[config.mk]
export PLATFORM = ihp-sg13g2
export DESIGN_NAME = detonator_sequencer
export DESIGN_NICKNAME = d
export VERILOG_FILES = /design/src/rtl/detonator_sequencer.sv
export SDC_FILE = /design/constraint.sdc
export NUM_CORES = 1
export LEC_CHECK = 0
export BUFFER_PORTS_ARGS = -buffer_cell sg13g2_buf_4
export CAP_MARGIN = 40
export CORE_MARGIN = 17
export CORE_UTILIZATION = 41
export DETAILED_ROUTE_END_ITERATION = 12
export GPL_TIMING_DRIVEN = 0
export SYNTH_ARGS = -nofsm -noshare
export SYNTH_HDL_FRONTEND = slang
export SYNTH_SLANG_ARGS = --single-unit
[constraint.sdc]
create_clock -name clk -period 4.2 [get_ports clk]
set_input_delay 0.84 -clock clk [delete_from_list [all_inputs] [get_ports clk]]
set_output_delay 0.84 -clock clk [all_outputs]
set_load 0.02 [all_outputs]
[src/rtl/detonator_sequencer.sv]
// Control sequencer for the keypad-code detonator: code entry, code setup and code check with a
// retry lockout, then the fire countdown. Outputs are registered from next-state values.
module detonator_sequencer #(
  parameter int unsigned N_TRIES      = 3,
  parameter int unsigned COUNT_SEC    = 9,
  parameter int unsigned TICK_CYCLES  = 4,
  parameter int unsigned LOCK_CYCLES  = 16,
  parameter logic [15:0] DEFAULT_CODE = 16'h2580
) (
  input  logic       clk,
  input  logic       rst,
  input  logic [9:0] A,
  input  logic       setup,
  input  logic       ready,
  input  logic       sure,
  input  logic       fire,
  input  logic       wait_t,
  output logic [3:0] m_disp,
  output logic       lt,
  output logic       bt,
  output logic       rt,
  output logic       lb
);

  typedef enum logic [2:0] {
    StIdle, StSet, StEntry, StCheck, StArmed, StCount, StFired, StLock
  } state_e;

  localparam int unsigned TickW = (TICK_CYCLES > 1) ? $clog2(TICK_CYCLES) : 1;
  localparam int unsigned LockW = (LOCK_CYCLES > 1) ? $clog2(LOCK_CYCLES) : 1;
  localparam logic [TickW-1:0] TickLast = TickW'(TICK_CYCLES - 1);
  localparam logic [LockW-1:0] LockLast = LockW'(LOCK_CYCLES - 1);

  state_e           state_q, state_d;
  logic [15:0]      code_q, code_d;
  logic [15:0]      buffer_q, buffer_d;
  logic [2:0]       digit_cnt_q, digit_cnt_d;
  logic [2:0]       tries_q, tries_d;
  logic [3:0]       cnt_q, cnt_d;
  logic [TickW-1:0] tick_q, tick_d;
  logic [LockW-1:0] lock_q, lock_d;
  logic [9:0]       a_prev_q;
  logic             sure_prev_q, fire_prev_q, ready_prev_q;
  logic [3:0]       m_disp_q, m_disp_d;
  logic             lt_q, lt_d, bt_q, bt_d, rt_q, rt_d, lb_q, lb_d;

  logic       key_onehot, key_press, sure_edge, fire_edge, ready_edge, mismatch_err;
  logic [3:0] key_digit;

  always_comb begin
    key_digit = 4'd0;
    for (int i = 0; i < 10; i++) begin
      if (A[i]) key_digit = 4'(i);
    end
  end

  assign key_onehot = (A != 10'd0) && ((A & (A - 10'd1)) == 10'd0);
  assign key_press  = key_onehot && (a_prev_q == 10'd0);
  assign sure_edge  = sure & ~sure_prev_q;
  assign fire_edge  = fire & ~fire_prev_q;
  assign ready_edge = ready & ~ready_prev_q;

  // State register plus datapath and output flops.
  always_ff @(posedge clk) begin
    if (rst) begin
      state_q      <= StIdle;
      code_q       <= DEFAULT_CODE;
      buffer_q     <= 16'd0;
      digit_cnt_q  <= 3'd0;
      tries_q      <= 3'd0;
      cnt_q        <= 4'd0;
      tick_q       <= '0;
      lock_q       <= '0;
      a_prev_q     <= 10'd0;
      sure_prev_q  <= 1'b0;
      fire_prev_q  <= 1'b0;
      ready_prev_q <= 1'b0;
      m_disp_q     <= 4'hF;
      lt_q         <= 1'b0;
      bt_q         <= 1'b0;
      rt_q         <= 1'b0;
      lb_q         <= 1'b0;
    end else begin
      state_q      <= state_d;
      code_q       <= code_d;
      buffer_q     <= buffer_d;
      digit_cnt_q  <= digit_cnt_d;
      tries_q      <= tries_d;
      cnt_q        <= cnt_d;
      tick_q       <= tick_d;
      lock_q       <= lock_d;
      a_prev_q     <= A;
      sure_prev_q  <= sure;
      fire_prev_q  <= fire;
      ready_prev_q <= ready;
      m_disp_q     <= m_disp_d;
      lt_q         <= lt_d;
      bt_q         <= bt_d;
      rt_q         <= rt_d;
      lb_q         <= lb_d;
    end
  end

  always_comb begin
    state_d      = state_q;
    code_d       = code_q;
    buffer_d     = buffer_q;
    digit_cnt_d  = digit_cnt_q;
    tries_d      = tries_q;
    cnt_d        = cnt_q;
    tick_d       = tick_q;
    lock_d       = lock_q;
    mismatch_err = 1'b0;
    unique case (state_q)
      StIdle: begin
        // wait_t outranks the mode buttons, so it blocks leaving IDLE.
        if (!wait_t && (setup || ready_edge)) begin
          state_d     = setup ? StSet : StEntry;
          buffer_d    = 16'd0;
          digit_cnt_d = 3'd0;
        end
      end
      StSet, StEntry: begin
        if (wait_t) begin
          state_d = StIdle;
        end else if (sure_edge) begin
          if (digit_cnt_q == 3'd4) begin
            if (state_q == StSet) begin
              code_d  = buffer_q;
              state_d = StIdle;
            end else begin
              state_d = StCheck;
            end
          end
        end else if (key_press && digit_cnt_q != 3'd4) begin
          buffer_d    = {buffer_q[11:0], key_digit};
          digit_cnt_d = digit_cnt_q + 3'd1;
        end
      end
      StCheck: begin
        if (buffer_q == code_q) begin
          state_d = StArmed;
          tries_d = 3'd0;
        end else begin
          tries_d = tries_q + 3'd1;
          if (({1'b0, tries_q} + 4'd1) >= 4'(N_TRIES)) begin
            state_d = StLock;
            lock_d  = '0;
          end else begin
            state_d      = StEntry;
            mismatch_err = 1'b1;
            buffer_d     = 16'd0;
            digit_cnt_d  = 3'd0;
          end
        end
      end
      StArmed: begin
        if (wait_t) begin
          state_d = StIdle;
        end else if (fire_edge) begin
          state_d = StCount;
          cnt_d   = 4'(COUNT_SEC);
          tick_d  = '0;
        end
      end
      StCount: begin
        if (wait_t) begin
          state_d = StIdle;
        end else if (tick_q == TickLast) begin
          tick_d = '0;
          cnt_d  = cnt_q - 4'd1;
          if (cnt_q == 4'd1) state_d = StFired;
        end else begin
          tick_d = tick_q + 1'b1;
        end
      end
      StFired: ;
      StLock: begin
        if (lock_q == LockLast) begin
          state_d = StIdle;
          tries_d = 3'd0;
        end else begin
          lock_d = lock_q + 1'b1;
        end
      end
    endcase
  end

  always_comb begin
    m_disp_d = 4'hF;
    lt_d     = 1'b0;
    rt_d     = 1'b0;
    lb_d     = 1'b0;
    bt_d     = mismatch_err;
    unique case (state_d)
      StSet, StEntry: m_disp_d = (digit_cnt_d == 3'd0) ? 4'hF : buffer_d[3:0];
      StArmed:        lt_d = 1'b1;
      StCount: begin
        lt_d     = 1'b1;
        m_disp_d = cnt_d;
      end
      StFired: begin
        lb_d     = 1'b1;
        m_disp_d = 4'h0;
      end
      StLock:         rt_d = 1'b1;
      default:        m_disp_d = 4'hF;
    endcase
  end

  assign m_disp = m_disp_q;
  assign lt     = lt_q;
  assign bt     = bt_q;
  assign rt     = rt_q;
  assign lb     = lb_q;

endmodule
# --- Word level (Yosys, flattened, before mapping) ---
# Index checks and enable logic that the tools add are counted.
op_classes:
  addsub: 7
  n_mul: 0
  div: 0
  n_lt_le_gt_ge: 1
  n_eq_ne: 30
  shift: 0
  n_mux: 61
  bitwise: 9
  reduce_logical: 23
ops:
  columns: ["operator", "n"]
  rows:
  - ["$mux 16", 6]
  - ["$mux 4", 16]
  - ["$mux 3", 20]
  - ["$pmux 16 s3", 1]
  - ["$eq 3x3->1 const B", 8]
  - ["$ne 2x2->1 const B", 12]
  - ["$logic_not 10->1", 2]
  - ["$pmux 3 s6", 1]
  - ["$eq 16x16->1", 1]
  - ["$pmux 4 s2", 2]
  - ["$mux 2", 6]
  - ["$pmux 4 s3", 1]
  - ["$and 10x10->10", 1]
  - ["$reduce_bool 10->1", 1]
  - ["$sub 10x1->10 const B", 1]
  - ["$eq 3x2->1 const B", 3]
  - ["$pmux 3 s3", 1]
  - ["$reduce_and 4->1", 2]
  - ["$reduce_and 7->1", 1]
  - ["$add 3x1->3 const B", 2]
  - ["$eq 3x1->1 const B", 2]
  - ["$logic_not 3->1", 2]
  - ["$pmux 3 s2", 1]
  - ["$reduce_or 2->1", 3]
  - ["21 further kinds", 35]
word_totals:
  reg_bits: 72
  latchBits: 0
  ramBits: 0
  mem_bits_ro: 0
  inputBits: 17
  output_inout_bits: 8
  wordCells: 149
  n_memories: 0

# --- Depth between registers and ports, before layout ---
# Gate-level depths: netlist (run 1).
logic_depth:
  word_depth: 15
  ltp_mapped: 10
  depth_no_buf: 8

# --- Least setup slack after synthesis (run 1) ---
# No wires, ideal clock.
synth_timing:
  kind: "input to register"
  startpoint: "input port wait_t"
  endpoint: "register m_disp_q[0] (netlist: m_disp[0])"
  setup_time_ns: 0.119
  t_arrival_ns: 1.973
  required_time_ns: 4.081
  path_slack_ns: 2.108
  cell_stages: 9
  n_path_buf: 1
  cell_sequence: "or4_1 > nor4_1 > nand4_1 > or3_1 > a21o_1 > buf_4 > a22oi_1 > nand2b_1 > a21o_1"
synth_between:
  elab_chain_cells: 7
synth_lines:
  columns: ["item", "line", "text"]
  rows:
  - ["start: declaration", "17", "input logic wait_t,"]
  - ["$logic_not 1->1", "117", "if (!wait_t && (setup || ready_edge)) begin"]
  - ["$logic_and 1x1->1", "117", null]
  - ["$mux 3", "117", null]
  - ["$pmux 3 s6 / $pmux 3 s3 (equally long branches)", "114", "unique case (state_q)"]
  - ["$eq 3x1->1, or another cell as far along", "195", "unique case (state_d)"]
  - ["$reduce_or 2->1 / $mux 4 (equally long branches)", "195, 196", null]
  - ["$pmux 4 s3 *", "195", null]
  - ["end signal: assignment", "96", "m_disp_q <= m_disp_d;"]
  - ["end: declaration", "44", "logic [3:0] m_disp_q, m_disp_d;"]
# Mark *: on every way between the ends. The rest lies on a longest branch, timed or not. The select of a mux whose other input is x is not followed.
# A chain may end at the register's enable or synchronous reset.

# --- Final worst setup path (run 1) ---
layout_timing:
  startpoint: "input port wait_t"
  endpoint: "register buffer_q[10]"
layout_between:
  elab_chain_cells: 4
layout_lines:
  columns: ["item", "line", "text"]
  rows:
  - ["$logic_not 1->1", "117", null]
  - ["$logic_and 1x1->1", "117", null]
  - ["$ne 2x2->1 (no line)", null, null]
  - ["$reduce_and 7->1 (no line) *", null, null]
  - ["end signal: assignment", "86", "buffer_q <= buffer_d;"]
  - ["end: declaration", "36", "logic [15:0] buffer_q, buffer_d;"]
# Mark *: on every way between the ends. The rest lies on a longest branch, timed or not.

==> results of run 1 <==
-- power by group through the flow --
stage          clock, mW  combinational, mW  sequential, mW
6_report           0.488             0.0749           0.930
5_1_grt            0.526             0.0835           0.930
4_1_cts            0.499             0.0748           0.930
3_5_place_dp           0             0.0740           0.939
3_3_place_gp           0             0.0702           0.940
2_1_floorplan          0             0.0423           0.941
-- worst max path at each step --
stage	to	start	cells after the start
3_5_place_dp	buffer_q[11]	wait_t	9
5_1_grt	buffer_q[10]	wait_t	9
4_1_cts	buffer_q[10]	wait_t	9
6_report	buffer_q[10]	wait_t	9
2_1_floorplan	m_disp[0]	wait_t	9
3_3_place_gp	m_disp[0]	sure	10
-- worst max-delay path: stages --
cell,delay (ns)
buf_4,0.07
or4_1,0.16
nor4_1,0.13
nand4_1,0.30
nor4_2,0.35
buf_2,0.18
buf_1,0.18
a22oi_1,0.11
nor2_1,0.07
-- Yosys cell counts, drive strengths merged, types with 12 or more instances --
cell and count:
dfrbpq 72, nor2 39, a21oi 37, nand2 37
buf 20, nor2b 20, xnor2 19, a22oi 17
inv 16, o21ai 16, nand2b 12, nand4 12
-- registers in the layout, indices dropped and copies added (netlist names) --
register / flops
tries_q: 3
a_prev_q: 10
code_q: 16
tick_q: 2
state_q: 3
fire_prev_q: 1
lock_q: 4
digit_cnt_q: 3
buffer_q: 16
bt: 1
cnt_q: 4
sure_prev_q: 1
lb: 1
m_disp: 4
ready_prev_q: 1
rt: 1
lt: 1
-- logic make-up (layout without fill, tap and decap cells) --
group	count (synthesis)	count (layout)	synth area share [%]
mux	5	5	1.347
simple gates	185	185	25.59
flops	72	72	52.36
buf+inv	36	100	3.825
xor+xnor	21	21	4.525
other cells	1	72	0.1077
compound gates	82	82	12.25
-- area by class of cell --
type | count | share of cell area (%)
Clock inverter | 8 | 0.5351
Buffer | 20 | 2.096
Timing Repair Buffer | 39 | 5.530
Clock buffer | 17 | 4.816
Sequential cell | 72 | 43.34
Tie cell | 72 | 6.421
Multi-Input combinational cell | 293 | 36.19
Inverter | 16 | 1.070
-- routing by layer --
layer / share of wire (%) / GRT usage (%) / routed length [um]
Metal4: 1.8 / 0 / 216
Metal3: 45 / 10.65 / 5391
Metal5: 0.042 / 0 / 5
Metal2: 53 / 16.36 / 6385
==> flow_summary.json, run 1 <==
{
  "ys.warnings.count": 1,
  "switching_share_pct": 16.15,
  "whs_ns": 0.3080,
  "grt_max_degree": 17,
  "p_clk_share_pct": 32.7,
  "synth_area_per_cell_um2": 16.76,
  "ff2ff_setup_slack_ns": 2.25,
  "start_util_pct": 42.30,
  "rows": 33,
  "cp.arrival_ns": 2.38,
  "vdd_drop_max_mv": 3.238,
  "tritoncts": "built",
  "place_inst": 512,
  "violations": "max-fanout violations",
  "cts.sinks": 72,
  "endpoint_kind": "flop",
  "fin_area_um2": 8138,
  "slew_headroom_pct": 84.11,
  "syn_to_final_growth_pct": 20.79,
  "dpl.hpwl_mm": 9.153,
  "finalWorstSetupSlack_ns": 2.030,
  "max_freq_ghz": 0.4608,
  "seq_area_um2": 3527,
  "p_leak_nw": 518.0,
  "insertion_delay_ns": 0.34,
  "finalMaxSlewViolations": 0,
  "cp.required_ns": 4.41,
  "r2r-end": "buffer_q[10]",
  "fin_tns_setup_ns": 0,
  "antenna_found_initial": 0,
  "p_seq_share_pct": 62.3,
  "die_area_um2": 26300,
  "num_tap_cells": 0,
  "worstMarginPinSlew_ns": 0.3983,
  "drv_fanout": 1,
  "hold_buffers": 0,
  "drive_gt1_share_pct": 9.683,
  "critPathLaunchType": "primary input",
  "hp-class": "reg2reg",
  "p_comb_share_pct": 5.0,
  "cp_max_fo": 8,
  "place_area_um2": 7702,
  "total_power_mw": 1.493,
  "synthCells": 402,
  "hold-path-cell-count": 2,
  "synthesis.area_um2": 6737,
  "grt-ovfl-total": 0,
  "cts_max_level": 4,
  "first_global_vias": 3121,
  "drcViolationCount": 0,
  "cts_max_path_buffers": 2,
  "crit_type": "in2reg",
  "drtIter0Drc": 186,
  "reg2reg_from": "buffer_q[8]",
  "die_x_um": 162.2,
  "grt.total_usage_pct": 6.597,
  "root_buffer": "buf_4",
  "cts_resized": 0,
  "maxCapViolations": 0,
  "firstDrtPassIters": 4,
  "switchingPower_mw": 0.2411,
  "setup_violations": 0,
  "vias": 3093,
  "mostFrequentLayoutCells": "dfrbpq_1, tiehi, nor2_1",
  "intPower_mw": 1.251,
  "dp_slack_ns": 1.678,
  "layout.nets": 548,
  "core_area_um2": 15930,
  "worst_r2r_path_depth": 10,
  "synth_area_leaders": "dfrbpq_1, a21oi_1, nor2_1",
  "finalWirelength_mm": 12.00,
  "portBuffers": 23,
  "cellPowerDensity_nw_per_um2": 183.4,
  "cts_buffers": 17,
  "final_cells": 537,
  "synth.distinct_cells": 31,
  "yosysTopAreaCellShare_pct": 52.36,
  "fin_skew_ns": 0.004050,
  "vias_per_cell": 5.760,
  "finish.utilization_pct": 51.09,
  "postCtsSetupBuffers": 0,
  "place_congestion": 0.5139,
  "grt_pass1_wl_mm": 19.45,
  "synthFlopType": "dfrbpq_1",
  "cts.clk_slew.worst_paths_ns": 0.03,
  "status": "finished, violations left",
  "fillers": 932,
  "ioPinCount": 25,
  "timing.final.crit_share_pct": 51.66,
  "yosysTopAreaCell": "dfrbpq_1",
  "die_y_um": 162.2,
  "n_antenna_cell": 0,
  "multi_input_area_um2": 2945,
  "hold_violations": 0,
  "period_needed_ns": 2.170,
  "synth-seq-cells": 72,
  "avgRoutedWirePerCell_um": 22.34,
  "rsz0062_at_grt": "false",
  "antenna_left": 0,
  "whs_endpoint": "code_q[14]",
  "hp-start": "code_q[14]",
  "ys_seq_area_share_pct": 52.36
}
Note: power is estimated with default switching activity, not from simulation.
==> run 2: changes to the inputs <==
Settings changed: ABC_AREA set to 1.
Clock period 4.2 ns to 2.3 ns, I/O delays scaled along.
==> run 2 against run 1 <==
Design area about the same. Clock power up 81%. Final cell count up 11%. Clock-buffer cell count unchanged. Clock skew up 0.0014 ns. Global-route usage down 0.093 points. The flow still finishes with violations (max-fanout violations). Area after synthesis up 0.62%. Register-to-register slack worse by 1.7 ns. Highest routed layer is now Metal4. Wire length down 2.9%. Setup slack worse by 1.4 ns. Flip-flop and latch count unchanged.
==> flow_summary.json, run 2 <==
{
  "synth_area_leaders": "dfrbpq_1, nand2_1, nor2_1",
  "synthFlopType": "dfrbpq_1",
  "crit_type": "reg2reg",
  "mostFrequentLayoutCells": "nand2_1, dfrbpq_1, tiehi",
  "yosysTopAreaCellShare_pct": 52.04,
  "violations": "max-fanout violations",
  "metal4_usage_pct": 0.03460,
  "grt_pass1_wl_mm": 19.28,
  "n_antenna_cell": 0,
  "rsz0062_at_grt": "false",
  "crit_family": "simple AND/OR/NAND/NOR gates",
  "syn_to_final_growth_pct": 20.13,
  "num_tap_cells": 0,
  "fin_skew_ns": 0.005419,
  "dp_slack_ns": 0.3844,
  "finalWorstSetupSlack_ns": 0.5906,
  "synthCells": 467,
  "routedLengthmetal2_mm": 6.648,
  "endpoint_kind": "flop",
  "cts_max_level": 4,
  "total_power_mw": 2.709,
  "worstPathCellList": "xnor2_1 -> nand2_1 -> nor2_1 -> nand2_1 -> nor3_1 -> nor3_2 -> nand2_2 -> buf_1 -> buf_1 -> nand2_1 -> a21oi_1",
  "root_buffer": "buf_4",
  "period_needed_ns": 1.709,
  "drcViolationCount": 0,
  "max_freq_ghz": 0.5850,
  "hold_buffers": 0,
  "tritoncts": "built",
  "ys_top_cells_by_count": "nand2_1, dfrbpq_1, nor2_1",
  "first_global_vias": 3227,
  "cts_buffers": 17,
  "start_util_pct": 42.40,
  "portBuffers": 23,
  "vias": 3104,
  "antenna_left": 0,
  "cts_resized": 0,
  "ys_seq_area_share_pct": 52.04,
  "layout_commonest_cell": "nand2_1",
  "slew_headroom_pct": 89.17,
  "die_y_um": 162.6,
  "vdd_drop_max_mv": 4.056,
  "synthesis.area_um2": 6779,
  "hp-class": "in2reg",
  "ys.warnings.count": 1,
  "slowest_stage": "nor3_1",
  "vias_per_cell": 5.199,
  "hold_violations": 0,
  "yosysTopAreaCell": "dfrbpq_1",
  "drtIter0Drc": 165,
  "cts.sinks": 72,
  "synth_most_common_cell": "nand2_1",
  "layout.nets": 608,
  "die_x_um": 162.6,
  "postCtsSetupBuffers": 0,
  "critPathMaxStageDelay_ns": 0.27,
  "synth-seq-cells": 72,
  "synth.distinct_cells": 25,
  "core_area_um2": 15990,
  "ioPinCount": 25,
  "maxCapViolations": 0,
  "cp.arrival_ns": 1.91,
  "critPathLaunchType": "flop",
  "top_usage_layer": "Metal2",
  "timing.final.crit_share_pct": 74.32,
  "critPathBufInv": 2,
  "place_congestion": 0.4771,
  "firstDrtPassIters": 4,
  "finalWirelength_mm": 11.65,
  "grt-ovfl-total": 0,
  "p_leak_nw": 517.4,
  "worstMarginPinSlew_ns": 0.2714,
  "dr_wl_metal3_mm": 4.771,
  "grt.total_usage_pct": 6.504,
  "drive_gt1_share_pct": 11.22,
  "grt_max_degree": 17,
  "antenna_found_initial": 0,
  "cp.required_ns": 2.50,
  "rows": 33,
  "fin_tns_setup_ns": 0,
  "synth_area_per_cell_um2": 14.52,
  "drv_fanout": 1,
  "insertion_delay_ns": 0.33,
  "die_area_um2": 26430,
  "gr-usage-metal2_pct": 16.87,
  "wl_metal4_um": 226,
  "largestRegisters": "buffer_q (16), code_q (16), a_prev_q (10)",
  "cts.clk_slew.worst_paths_ns": 0.03,
  "use_metal3_pct": 9.901,
  "avgRoutedWirePerCell_um": 19.51,
  "dpl.hpwl_mm": 9.075,
  "cts_max_path_buffers": 2,
  "status": "finished, violations left",
  "cp_max_fo": 8,
  "finalMaxSlewViolations": 0,
  "cellPowerDensity_nw_per_um2": 332.7,
  "fillers": 970,
  "cp_common_cell": "nand2_1",
  "setup_violations": 0
}
[run 2: changes by cell type in the layout (fill, tap and decap cells not counted), moves of 8 or more]
cell / change
nand2b_1: -9
o21ai_1: +12
a22oi_1: -13
a21o_1: -8
buf_1: -10
a21oi_1: +12
inv_1: +44
and2_1: -8
nor2_1: +28
nor2_2: +10
nand2_1: +45
nand4_1: -8
or2_1: -11
[run 2: kinds of logic (layout without fill, tap and decap cells)]
logic type | Yosys count | after routing | synth area share, %
compound gates | 83 | 83 | 11.37
xor+xnor | 16 | 16 | 3.426
buf+inv | 76 | 135 | 6.665
flops | 72 | 72 | 52.04
other cells | 1 | 72 | 0.1071
simple gates | 219 | 219 | 26.39
[run 2: worst paths after layout]
path	endpoint	start	depth (start not counted)	slack (ns)
worst min register to register	code_q[2]	code_q[2]	2	0.30
worst max register to register	buffer_q[13]	buffer_q[2]	11	0.59
worst min-delay path	a_prev_q[0]	A[0]	2	0.29
worst max-delay path	buffer_q[13]	buffer_q[2]	11	0.59
[run 2: area by class of cell]
class                           count  area, um2  share of cell area [%]
Multi-Input combinational cell    318       2792                   34.29
Sequential cell                    72       3527                   43.32
Tie cell                           72      522.5                   6.417
Clock buffer                       17      391.9                   4.813
Buffer                             11      81.65                   1.003
Inverter                           65      370.1                   4.545
Clock inverter                      8      43.55                  0.5348
Timing Repair Buffer               34      413.7                   5.080
[run 2: metrics by stage]
| stage | utilization, % | instances | area (um2) | hold WS, ns |
|---|---|---|---|---|
| 2_1_floorplan | - | 538 | 7294 | 0.2710 |
| 3_3_place_gp | 47.71 | 561 | 7628 | 0.2855 |
| 3_5_place_dp | 48.21 | 572 | 7708 | 0.2907 |
| 4_1_cts | 50.94 | 597 | 8143 | 0.2769 |
| 5_1_grt | 50.94 | 597 | 8143 | 0.2609 |
| 6_report | 50.94 | 597 | 8143 | 0.2912 |
[run 2: layer usage]
metal	part of all wire [%]	up-vias
Metal1	-	1728
Metal4	1.9	0
Metal3	41	47
Metal2	57	1329
Metal5	0	-
[run 2: power by group]
| group | internal (mW) | switching (mW) | total, mW |
|---|---|---|---|
| registers | 1.69 | 0.00385 | 1.70 |
| logic | 0.0442 | 0.0827 | 0.127 |
| clock network | 0.534 | 0.350 | 0.885 |
| total | 2.27 | 0.437 | 2.71 |
[run 2: worst reg2reg max path, delay by kind of cell (launching register included)]
family          cells  stage delay [ns]
simple gates        7             0.84
buf+inv             2             0.30
flops               1             0.24
xor+xnor            1             0.12
compound gates      1             0.08
==> run 3: changes to the inputs <==
Clock period 2.3 ns to 1.57 ns, I/O delays scaled along.
==> run 3 against run 2 <==
The run still ends with max-fanout violations unresolved. Final cell count rose by 2.7%. Die area did not move. Combinational power rose by 56%. Clock-buffer cell count did not move. Via count rose by 1.9%. Sequential share of layout area fell by 1.0 points.
==> flow_summary.json, run 3 (same netlist as run 2, synthesis figures left out) <==
{
  "period_needed_ns": 1.475,
  "intPower_mw": 3.338,
  "layout.nets": 624,
  "root_buffer": "buf_4",
  "dr_wl_metal3_mm": 4.802,
  "mostFrequentLayoutCells": "nand2_1, tiehi, nor2_1",
  "finish.utilization_pct": 52.42,
  "timing.final.crit_share_pct": 93.92,
  "die_area_um2": 26430,
  "die_y_um": 162.6,
  "portBuffers": 23,
  "start_util_pct": 42.40,
  "p_seq_share_pct": 62.5,
  "fin_skew_ns": 0.003708,
  "die_x_um": 162.6,
  "drive_gt1_share_pct": 16.48,
  "dp_slack_ns": -0.1996,
  "worst_r2r_path_depth": 12,
  "r2r-end": "m_disp[0]",
  "hold_buffers": 0,
  "finalWirelength_mm": 11.89,
  "max_freq_ghz": 0.6782,
  "final_cells": 613,
  "layout_commonest_cell": "nand2_1",
  "critPathLaunch": "state_q[1]",
  "drv_fanout": 1,
  "n_antenna_cell": 0,
  "hp-class": "in2reg",
  "switchingPower_mw": 0.6439,
  "antenna_found_initial": 0,
  "avgRoutedWirePerCell_um": 19.39,
  "vdd_drop_max_mv": 7.984,
  "maxCapViolations": 0,
  "fin_tns_setup_ns": 0,
  "cts_max_level": 4,
  "rows": 33,
  "hold_violations": 0,
  "reg2reg_from": "state_q[1]",
  "dpl.hpwl_mm": 9.075,
  "switching_share_pct": 16.17,
  "endpoint_kind": "flop",
  "grt_pass1_wl_mm": 19.37,
  "insertion_delay_ns": 0.33,
  "firstDrtPassIters": 4,
  "routedLengthmetal2_mm": 6.644,
  "cp_max_fo": 5,
  "p_comb_share_pct": 5.0,
  "grt_max_degree": 17,
  "fillers": 951,
  "vias": 3163,
  "cts.clk_slew.worst_paths_ns": 0.03,
  "ff2ff_setup_slack_ns": 0.1,
  "place_congestion": 0.4771,
  "critPathLaunchType": "flop",
  "finalMaxSlewViolations": 0,
  "wl_metal4_um": 438,
  "place_inst": 572,
  "grt.total_usage_pct": 6.519,
  "cp.arrival_ns": 1.69,
  "cellPowerDensity_nw_per_um2": 475.1,
  "ioPinCount": 25,
  "syn_to_final_growth_pct": 23.63,
  "finalWorstSetupSlack_ns": 0.09548,
  "cts.sinks": 72,
  "cts_max_path_buffers": 2,
  "antenna_left": 0,
  "p_clk_share_pct": 32.5,
  "core_area_um2": 15990,
  "setup_violations": 0,
  "p_leak_nw": 507.3,
  "status": "finished, violations left",
  "drcViolationCount": 0,
  "tritoncts": "built",
  "vias_per_cell": 5.160,
  "largestRegisters": "buffer_q (16), code_q (16), a_prev_q (10)",
  "cp-endpoint": "m_disp[0]",
  "cts_buffers": 17,
  "worstMarginPinSlew_ns": 0.2401,
  "crit_type": "reg2reg",
  "violations": "max-fanout violations",
  "drtIter0Drc": 166,
  "num_tap_cells": 0,
  "grt-ovfl-total": 0,
  "first_global_vias": 3235,
  "cp.required_ns": 1.78,
  "slew_headroom_pct": 90.43
}
-- run 3: changes by cell type in the layout (fill, tap and decap cells not counted), moves of 4 or more --
cell | previous run | this run
buf_1 | 21 | 33
dfrbpq_1 | 72 | 63
dfrbpq_2 | 0 | 9
nand2_1 | 82 | 73
nand2_2 | 7 | 16
inv_1 | 68 | 64
inv_2 | 3 | 7
-- run 3: worst min-delay path by stage --
| stage | cells after the start | start | slack [ns] | end |
|---|---|---|---|---|
| after floorplan | 1 | tries_q[1] | 0.27 | bt |
| after global placement | 2 | tick_q[1] | 0.29 | tick_q[1] |
| after detailed placement | 2 | code_q[2] | 0.29 | code_q[2] |
| after CTS | 2 | A[0] | 0.13 | a_prev_q[0] |
| after global routing | 2 | A[9] | 0.11 | a_prev_q[9] |
| final | 2 | A[0] | 0.14 | a_prev_q[0] |
-- run 3: per-stage QoR --
stage | power (mW) | area (um2) | hold slack [ns]
after floorplan | 2.621 | 7294 | 0.2710
after detailed placement | 2.695 | 7708 | 0.2907
after CTS | 4.001 | 8167 | 0.1309
after global routing | 4.114 | 8381 | 0.1149
after global placement | 2.686 | 7628 | 0.2855
final | 3.982 | 8381 | 0.1427
-- run 3: cell type report --
type / count / area (um2) / share of cell area, %
clock inverter: 8 / 43.55 / 0.5196
clock buffer: 17 / 391.9 / 4.676
buffer: 11 / 83.46 / 0.9959
inverter: 65 / 377.4 / 4.503
multi-input combinational: 318 / 2872 / 34.27
timing repair buffer: 50 / 546.1 / 6.517
sequential: 72 / 3544 / 42.28
tie: 72 / 522.5 / 6.235
-- run 3: what timing repair did --
action / 4_1_cts / 5_1_grt
endpoints found under the hold margin: 0 / 0
endpoints found under the setup margin: 13 / 23
resized for setup: 6 / 28
pin swaps: 0 / 10
setup buffers: 0 / 16
-- run 3: layer usage --
layer | vias to the layer above | track usage [%] | share of wire, %
Metal5 | - | 0 | 0
Metal2 | 1340 | 16.87 | 56
Metal4 | 0 | 0.03460 | 3.7
Metal1 | 1759 | - | -
Metal3 | 64 | 9.955 | 40
-- run 3: power groups by stage --
stage | Sequential [mW] | Clock, mW | Combinational [mW]
after floorplan | 2.51 | 0 | 0.108
after global placement | 2.51 | 0 | 0.176
after detailed placement | 2.51 | 0 | 0.184
after CTS | 2.49 | 1.33 | 0.186
after global routing | 2.49 | 1.40 | 0.223
final | 2.49 | 1.30 | 0.198
-- run 3: critical path: stages, from the launching register on --
cell      delay [ns]
dfrbpq_2        0.22
nor2_2          0.11
inv_1           0.09
nor3_1          0.14
nand3b_1        0.24
nand3_1         0.10
nor2_1          0.05
nand2_2         0.06
nand3_1         0.10
buf_4           0.10
nor2_1          0.05
nor2_1          0.04
nand2_1         0.04
